===== src/rtl/seq_pkg.sv =====
// Shared defaults and the fill-counter width helper for the serial pattern detector.
package seq_pkg;

  localparam int         PAT_LEN_DEF = 4;
  localparam logic [3:0] PAT_DEF     = 4'b0110;
  localparam int         CNT_W_DEF   = 8;

  // Bits needed to hold 0..pat_len, i.e. clog2(pat_len+1).
  function automatic int fill_width(input int pat_len);
    int w;
    w = 0;
    for (int v = pat_len; v > 0; v = v >> 1) begin
      w = w + 1;
    end
    return w;
  endfunction

endpackage


===== src/rtl/seq_sat_cnt.sv =====
// Saturating up-counter with synchronous clear; clear wins over increment.
module seq_sat_cnt #(
  parameter int W = 8
) (
  input  logic         clk,
  input  logic         rst_n,
  input  logic         clr,
  input  logic         inc,
  output logic [W-1:0] q
);

  always_ff @(posedge clk or negedge rst_n) begin
    if (!rst_n) begin
      q <= '0;
    end else if (clr) begin
      q <= '0;
    end else if (inc && (q != {W{1'b1}})) begin
      q <= q + 1'b1;
    end
  end

endmodule


===== src/rtl/seq_detect_param.sv =====
// Serial pattern detector with loadable pattern, optional overlap and a saturating match count.
module seq_detect_param
  import seq_pkg::*;
#(
  parameter int                 PAT_LEN  = PAT_LEN_DEF,
  parameter logic [PAT_LEN-1:0] PAT_INIT = PAT_LEN'(PAT_DEF),
  parameter int                 OVERLAP  = 1,
  parameter int                 CNT_W    = CNT_W_DEF
) (
  input  logic               clk,
  input  logic               rst_n,
  input  logic               en,
  input  logic               i,
  input  logic               pat_load,
  input  logic [PAT_LEN-1:0] pat_in,
  input  logic               cnt_clr,
  output logic               out,
  output logic [CNT_W-1:0]   match_cnt
);

  localparam int            FW   = fill_width(PAT_LEN);
  localparam logic [FW-1:0] FULL = FW'(PAT_LEN);

  logic [PAT_LEN-1:0] pat;
  logic [PAT_LEN-1:0] hist;
  logic [PAT_LEN-1:0] hist_next;
  logic [FW-1:0]      fill;
  logic [FW-1:0]      fill_inc;
  logic [FW-1:0]      fill_next;
  logic               match;

  // A match is judged on the post-shift history so the pulse lands on the completing edge.
  always_comb begin
    hist_next = (hist << 1) | {{(PAT_LEN-1){1'b0}}, i};
    fill_inc  = (fill == FULL) ? FULL : fill + 1'b1;
    match     = en && !pat_load && (hist_next == pat) && (fill_inc == FULL);
    fill_next = fill_inc;
    if (match && (OVERLAP == 0)) begin
      fill_next = '0;
    end
  end

  always_ff @(posedge clk or negedge rst_n) begin
    if (!rst_n) begin
      pat  <= PAT_INIT;
      hist <= '0;
      fill <= '0;
      out  <= 1'b0;
    end else if (pat_load) begin
      pat  <= pat_in;
      fill <= '0;
      out  <= 1'b0;
    end else if (en) begin
      hist <= hist_next;
      fill <= fill_next;
      out  <= match;
    end else begin
      out  <= 1'b0;
    end
  end

  seq_sat_cnt #(
    .W(CNT_W)
  ) u_cnt (
    .clk  (clk),
    .rst_n(rst_n),
    .clr  (cnt_clr),
    .inc  (match),
    .q    (match_cnt)
  );

endmodule


===== config.mk =====
export PLATFORM = asap7
export DESIGN_NAME = seq_detect_param
export DESIGN_NICKNAME = d
export VERILOG_FILES = /design/src/rtl/seq_pkg.sv /design/src/rtl/seq_sat_cnt.sv /design/src/rtl/seq_detect_param.sv
export SDC_FILE = /design/constraint.sdc
export NUM_CORES = 1
export LEC_CHECK = 0
export BUFFER_PORTS_ARGS = -buffer_cell BUFx4_ASAP7_75t_R
export CAP_MARGIN = 20
export CORE_MARGIN = 3
export CORE_UTILIZATION = 56
export CORNER = TC
export DETAILED_ROUTE_END_ITERATION = 8
export MAX_ROUTING_LAYER = M5
export PLACE_DENSITY = 0.88
export SETUP_SLACK_MARGIN = 40.0
export SYNTH_ARGS = -nofsm -noshare
export SYNTH_HDL_FRONTEND = slang
export SYNTH_SLANG_ARGS = --single-unit

===== constraint.sdc =====
# times in ps, capacitances in fF
create_clock -name clk -period 350 [get_ports clk]
set_clock_uncertainty 10 [all_clocks]
set_input_delay 17.5 -clock clk [delete_from_list [all_inputs] [get_ports clk]]
set_output_delay 17.5 -clock clk [all_outputs]
set_load 2 [all_outputs]

==> results of run 1 <==
[state kept, by name (all words and copies together) (netlist names)]
signal   count
fill         3
hist         3
out          1
pat          4
u_cnt.q      8
[logic make-up (layout without fill, tap and decap cells)]
logic type | Yosys count | count (layout) | share of synthesized area
simple gates | 41 | 41 | 0.2553
compound gates | 21 | 21 | 0.1434
flops | 19 | 19 | 0.4723
buf+inv | 18 | 55 | 0.06310
xor+xnor | 6 | 6 | 0.06310
other cells | 1 | 19 | 0.002868
[Yosys cell counts (all sizes together)]
| cell | n |
|---|---|
| DFFASRHQN | 19 |
| INV | 14 |
| AND3 | 12 |
| AO21 | 10 |
| NAND2 | 7 |
| NOR2 | 6 |
| AND4 | 5 |
| XNOR2 | 5 |
| AND2 | 4 |
| AOI21 | 4 |
| BUF | 4 |
| AND5 | 3 |
| OA211 | 2 |
| OA21 | 2 |
| OAI21 | 2 |
| AOI211 | 1 |
| NOR3 | 1 |
| OR3 | 1 |
| OR4 | 1 |
| OR5 | 1 |
| TIEHI | 1 |
| XOR2 | 1 |
[area by class of cell]
type,instances,area [um2]
fillers,116,4.739
clock buffers,4,0.2916
well taps,36,1.050
inverters,14,0.6415
repair buffers,37,3.222
flip-flops and latches,19,7.203
tie cells,19,0.8311
multi-input cells,68,7.217
[critical path, stage by stage, from the launching register on]
cell and delay [ps]:
DFFASRHQNx1 77, OR4x1 49, OR5x1 66, AND5x1 39, AO21x1 21, OA211x2 34
[worst paths after layout]
path                                   startpoint                     end  slack, ps  cells after the start
hold reg to reg               hist[2]$_DFFE_PN0P_     hist[2]$_DFFE_PN0P_         51                      1
hold / removal                              rst_n           out$_DFF_PN0_          3                      3
max in group asynchronous                   rst_n      pat[2]$_DFFE_PN1P_        277                      3
min in group clk                                i     hist[0]$_DFFE_PN0P_          3                      3
setup / recovery           u_cnt.q[0]$_DFFE_PN0P_  u_cnt.q[3]$_DFFE_PN0P_         54                      5
setup reg to reg           u_cnt.q[0]$_DFFE_PN0P_  u_cnt.q[3]$_DFFE_PN0P_         54                      5
[where the power goes]
| group | internal (W) | switching (W) | leakage, nW |
|---|---|---|---|
| clock | 0.0000117 | 0.0000195 | 0.273 |
| combinational | 0.0000145 | 0.0000122 | 11.5 |
| sequential | 0.0000459 | 0.00000391 | 2.96 |
| total | 0.0000721 | 0.0000356 | 14.7 |
[layer usage]
metal | vias up | wire (um) | GRT usage | share of wire
M7 | - | 0 | - | 0
M2 | 599 | 104 | 0.05624 | 0.33
M4 | 14 | 35 | 0.01948 | 0.11
M1 | 451 | - | - | -
M5 | 0 | 13 | 0.009981 | 0.041
M6 | 0 | 0 | - | 0
M3 | 63 | 166 | 0.06715 | 0.52
[through the flow]
step	instances	util	setup slack (ps)	hold slack [ps]
floorplan	124	-	68.51	-19.17
global placement	174	0.7384	52.36	17.56
detailed placement	174	0.7384	49.46	17.32
CTS	197	0.8050	43.67	3.167
global route	197	0.8119	49.85	0.4017
finish	197	0.8119	53.63	2.792
[repair_timing]
item / CTS / global route
setup endpoints to repair: 0 / 1
setup buffers: 0 / 0
hold endpoints to repair: 29 / 0
hold buffers: 19 / 0
gates resized for setup: 0 / 1
==> run metrics, run 1 <==
Via density=5.721; Tightest Pin Transition=87.01 ps; most common cell after layout, fill and taps aside=BUFx2; n_diodes=0; outcome=completed; GRT Resource Usage Total=0.04094; count of cell types in the netlist=25; finished layout cell area=20.46 um2; Reg clk slew, reported paths=33 ps; first-pass GRT wire length=516 um; Setup Crit Path Kind=reg -> reg; Num CTS Buffers=3; Pins Over Slew Limit=0; Synth area leaders=DFFASRHQNx1, AND3x1, AO21x1; most frequent cells in the layout=BUFx2, DFFASRHQNx1, TIEHIx1, BUFx4, INVx1; drt pass-1 iters=2; largest net degree at the start of global routing=20; Min-Delay Path Class=in -> async; Setup crit end kind=register; sequential area share after synthesis=0.4723; Max-Cap Viols=0; placed cell area=18.60 um2; RSZ-0062 raised after global routing=false; Worst EP arrival=332 ps; worst path required time=385 ps; Synth Register Bits=19; CP Max Fanout=6; Routed WL=319 um; PD cells=5266 nW/um2; Avg WL per Cell=1.619 um; row count=18; Max VDD drop=2335 uV; die height=11.22 um; Final Cycle Share=0.8468; Mapped Avg Cell Area=0.1439 um2; # setup viols final=0; Clock Root Buffer=BUFx2; final setup TNS=0 ps; Lkg Pwr=14.72 nW; antenna viol nets, final=0; Worst Setup Start Kind=register; Nets=172; remaining routing DRC violations=0; Yosys top cell area share=0.4723; Slew headroom=0.7281; Synth Warn #=1; CTS Buffer Depth=2; Synth-to-Final Area Change=34.13%; clock latency at the later pin of the worst-skew pair=46 ps; Top Ports=19; min cycle time layout=296.4 ps; input/output buffers=18; initial cell density of the core=0.6053; DP HPWL=244.1 um; CTS tree=done; Highest Clock Rate=3374 MHz; share of cells above drive strength 1=0.3665; area of the core=25.19 um2; grt ovf=0; Final Hold Viols=0; Gate Count Post-Synth=106; die area=125.8 um2; vias in the first global route=1,087; Syn Std Cell Area=15.25 um2; htree depth=1; Pwr Total=0.0001077 W; total number of vias=1,127; First DRT Iteration DRCs=13; area leader, netlist=DFFASRHQNx1; gpl congestion=0.5106; CTS Sinks=19; Die X=11.22 um
Power figures use the tool's default switching activity.
==> run 2, diff against run 1 <==
--- a/config.mk
+++ b/config.mk
@@ -5,14 +5,15 @@
 export SDC_FILE = /design/constraint.sdc
 export NUM_CORES = 1
 export LEC_CHECK = 0
+export ABC_AREA = 1
 export BUFFER_PORTS_ARGS = -buffer_cell BUFx4_ASAP7_75t_R
 export CAP_MARGIN = 20
 export CORE_MARGIN = 3
-export CORE_UTILIZATION = 56
+export CORE_UTILIZATION = 52
 export CORNER = TC
 export DETAILED_ROUTE_END_ITERATION = 8
 export MAX_ROUTING_LAYER = M5
-export PLACE_DENSITY = 0.88
+export PLACE_DENSITY = 0.85
 export SETUP_SLACK_MARGIN = 40.0
 export SYNTH_ARGS = -nofsm -noshare
 export SYNTH_HDL_FRONTEND = slang
==> constraint.sdc (replaced) <==
# times in ps, capacitances in fF
create_clock -name clk -period 240 [get_ports clk]
set_clock_uncertainty 10 [all_clocks]
set_input_delay 12 -clock clk [delete_from_list [all_inputs] [get_ports clk]]
set_output_delay 12 -clock clk [all_outputs]
set_load 2 [all_outputs]
==> run 2 against run 1 <==
Against the previous run:
- the flow now finishes with violations (negative setup slack)
- fmax rose by 9.6%
- synthesized area is 27% higher
- worst hold slack better by 0.76 ps
- setup slack lost 84 ps
- total power grew 87%
- die area increased by 16%
- critical path depth grew 3
- clock-buffer cell count stayed put
==> run metrics, run 2 <==
PD cells=6810 nW/um2 (was 5266 nW/um2); Slew headroom=0.7129 (was 0.7281); Setup crit end kind=register (unchanged); most frequent cell on the critical path=BUFx6f; initial cell density of the core=0.5651 (was 0.6053); asr flop ratio synth=1.000 (unchanged); Synth Register Bits=19 (unchanged); Highest Clock Rate=3698 MHz (was 3374 MHz); Nets=247 (was 172); input/output buffers=18 (unchanged); vias in the first global route=1,541 (was 1,087); n_diodes=0 (unchanged); count of cell types in the netlist=28 (was 25); Synth-to-Final Area Change=52.75% (was 34.13%); largest net degree at the start of global routing=20 (unchanged); Yosys top cell area share=0.3717 (was 0.4723); Reg with most FFs=u_cnt.q (unchanged); Max VDD drop=2728 uV (was 2335 uV); Routed WL=506 um (was 319 um); placed cell area=25.69 um2 (was 18.60 um2); Buf/Inv on CP=2 (was 0); worst r2r dst=u_cnt.q[5]$_DFFE_PN0P_ (was u_cnt.q[3]$_DFFE_PN0P_); Hold WS=3.554 ps (was 2.792 ps); Worst Setup Start Kind=register (unchanged); antenna viol nets, final=0 (unchanged); Die X=12.10 um (was 11.22 um); Final Hold Viols=0 (unchanged); Primary FF master, synth=DFFASRHQNx1 (unchanged); first-pass GRT wire length=786 um (was 516 um); most frequent cell after synthesis=DFFASRHQNx1 (unchanged); Slowest-stage cell, CP=DFFASRHQNx1 (unchanged); Clock Root Buffer=BUFx2 (unchanged); worst path required time=260 ps (was 385 ps); Num CTS Buffers=3 (unchanged); Hold Path End=hist[0]$_DFFE_PN0P_; grt ovf=0 (unchanged); htree depth=1 (unchanged); area of the core=34.29 um2 (was 25.19 um2); gpl congestion=0.5145 (was 0.5106); area leader, netlist=DFFASRHQNx1 (unchanged); Pins Over Slew Limit=0 (unchanged); Setup Crit Path Kind=reg -> reg (unchanged); Reg clk slew, reported paths=32 ps (was 33 ps); Lkg Pwr=26.68 nW (was 14.72 nW); CP delay by family, top=simple AND/OR/NAND/NOR gates (unchanged); post-layout util=0.8631 (was 0.8119); outcome=complete, but fails checks (was completed); Via density=5.784 (was 5.721); R2R cell count=8 (was 5); Min-Delay Path Class=in -> reg (was in -> async); Syn Std Cell Area=19.38 um2 (was 15.25 um2); Largest register FFs=8 (unchanged); finished layout cell area=29.60 um2 (was 20.46 um2); CTS tree=done (unchanged); most common cell after layout, fill and taps aside=BUFx3 (was BUFx2); Avg WL per Cell=1.820 um (was 1.619 um); CTS Sinks=19 (unchanged); largest registers=u_cnt.q: 8 flops, pat: 4 flops (unchanged); hold path depth=3; Tightest Pin Transition=91.87 ps (was 87.01 ps); die area=146.5 um2 (was 125.8 um2); share of cells above drive strength 1=0.5085 (was 0.3665); row count=21 (was 18); hold_sp=i; most frequent cells in the layout=BUFx3, BUFx2, DFFASRHQNx1, TIEHIx1, NAND2x1 (was BUFx2, DFFASRHQNx1, TIEHIx1, BUFx4, INVx1); sequential area share after synthesis=0.3717 (was 0.4723); First DRT Iteration DRCs=23 (was 13); Mapped Avg Cell Area=0.1435 um2 (was 0.1439 um2); Top Ports=19 (unchanged); GRT Resource Usage Total=0.05334 (was 0.04094); worst r2r src=fill[0]$_DFFE_PN0P_ (was u_cnt.q[0]$_DFFE_PN0P_); Worst EP arrival=290 ps (was 332 ps); worst-path cell chain=BUFx6f -> XOR2x1 -> NOR2x2 -> NAND3x2 -> BUFx6f -> NOR3x2 -> OAI21x1 -> NAND2x1 (was OR4x1 -> OR5x1 -> AND5x1 -> AO21x1 -> OA211x2); die height=12.10 um (was 11.22 um); min setup slack post-route=-30.41 ps (was 53.63 ps); Synth Warn #=1 (unchanged); CP max stage delay=71 ps (was 77 ps); Final Cycle Share=1.127 (was 0.8468); drt pass-1 iters=2 (unchanged); CTS Buffer Depth=2 (unchanged); failing checks=negative setup slack; remaining routing DRC violations=0 (unchanged); CP Max Fanout=7 (was 6); total number of vias=1,608 (was 1,127); # setup viols final=9 (was 0); Post-synth top cells=DFFASRHQNx1, NAND2x1, INVx1, NOR2x1, AO21x1 (was DFFASRHQNx1, INVx1, AND3x1, AO21x1, NAND2x1); Gate Count Post-Synth=135 (was 106); Synth area leaders=DFFASRHQNx1, NAND2x1, NOR2x1 (was DFFASRHQNx1, AND3x1, AO21x1); min cycle time layout=270.4 ps (was 296.4 ps); clock latency at the later pin of the worst-skew pair=46 ps (about the same); RSZ-0062 raised after global routing=true (was false); DP HPWL=328.9 um (was 244.1 um); Max-Cap Viols=0 (unchanged); r2r setup slk=-30 ps (was 54 ps)
## run 2: worst reg2reg max path, delay by kind of cell, from the launching register on
kind | cells | stage delay, ps
and+or+nand+nor | 4 | 77
xor gates and xnor gates | 1 | 30
buffers and inverters | 2 | 49
DFF | 1 | 71
AOI/OAI and AO/OA | 1 | 18
## run 2: cell type report
cell class                      instances  area, um2
Clock buffer                            4     0.2916
Fill cell                             118      4.695
Inverter                               20      1.108
Multi-Input combinational cell         93      11.36
Sequential cell                        19      7.203
Tap cell                               42      1.225
Tie cell                               19     0.8311
Timing Repair Buffer                   81      7.582
## run 2: routing by layer
| layer | global-route usage | vias up | wire (um) |
|---|---|---|---|
| M6 | - | 0 | 0 |
| M7 | - | - | 0 |
| M1 | - | 607 | - |
| M5 | 0.006276 | 0 | 10 |
| M4 | 0.01315 | 15 | 46 |
| M3 | 0.09056 | 97 | 268 |
| M2 | 0.08571 | 889 | 181 |
## run 2: worst max path at each step
stage,depth (start not counted),start,endpoint,slack (ps)
after global placement,7,fill[0]$_DFFE_PN0P_,u_cnt.q[3]$_DFFE_PN0P_,-23
after floorplan,8,fill[0]$_DFFE_PN0P_,u_cnt.q[1]$_DFFE_PN0P_,-22
after global routing,9,fill[0]$_DFFE_PN0P_,u_cnt.q[5]$_DFFE_PN0P_,-39
after CTS,9,fill[0]$_DFFE_PN0P_,u_cnt.q[3]$_DFFE_PN0P_,-24
final,8,fill[0]$_DFFE_PN0P_,u_cnt.q[5]$_DFFE_PN0P_,-30
after detailed placement,7,fill[1]$_DFFE_PN0P_,u_cnt.q[3]$_DFFE_PN0P_,-32
## run 2: kinds of logic (layout without fill, tap and decap cells)
group,after synthesis,in the layout,synth area share
buf+inv,22,105,0.05568
simple gates,55,55,0.3228
xor+xnor,11,11,0.09180
flops,19,19,0.3717
other cells,1,19,0.002257
compound gates,27,27,0.1558
## run 2: power by group
part | total (W) | internal [W] | switching (W)
Sequential | 0.0000696 | 0.0000659 | 0.00000371
Clock | 0.0000464 | 0.0000170 | 0.0000294
Combinational | 0.0000855 | 0.0000438 | 0.0000417
## run 2: what timing repair did
action                     CTS  global route
setup buffers               11            10
pin swaps                   14             6
gates resized for setup     13             9
setup endpoints to repair   18            19
hold buffers                15             0
hold endpoints to repair    36             0
## run 2: metrics by stage
stage / TNS (ps) / total power [W] / instances / setup WS (ps)
final: -239.5 / 0.0002016 / 278 / -30.41
after global routing: -310.1 / 0.0002092 / 278 / -39.42
after floorplan: -104.9 / 0.0001172 / 153 / -22.03
after CTS: -166.0 / 0.0001987 / 268 / -24.42
after global placement: -148.7 / 0.0001421 / 238 / -23.49
after detailed placement: -207.7 / 0.0001438 / 238 / -31.52
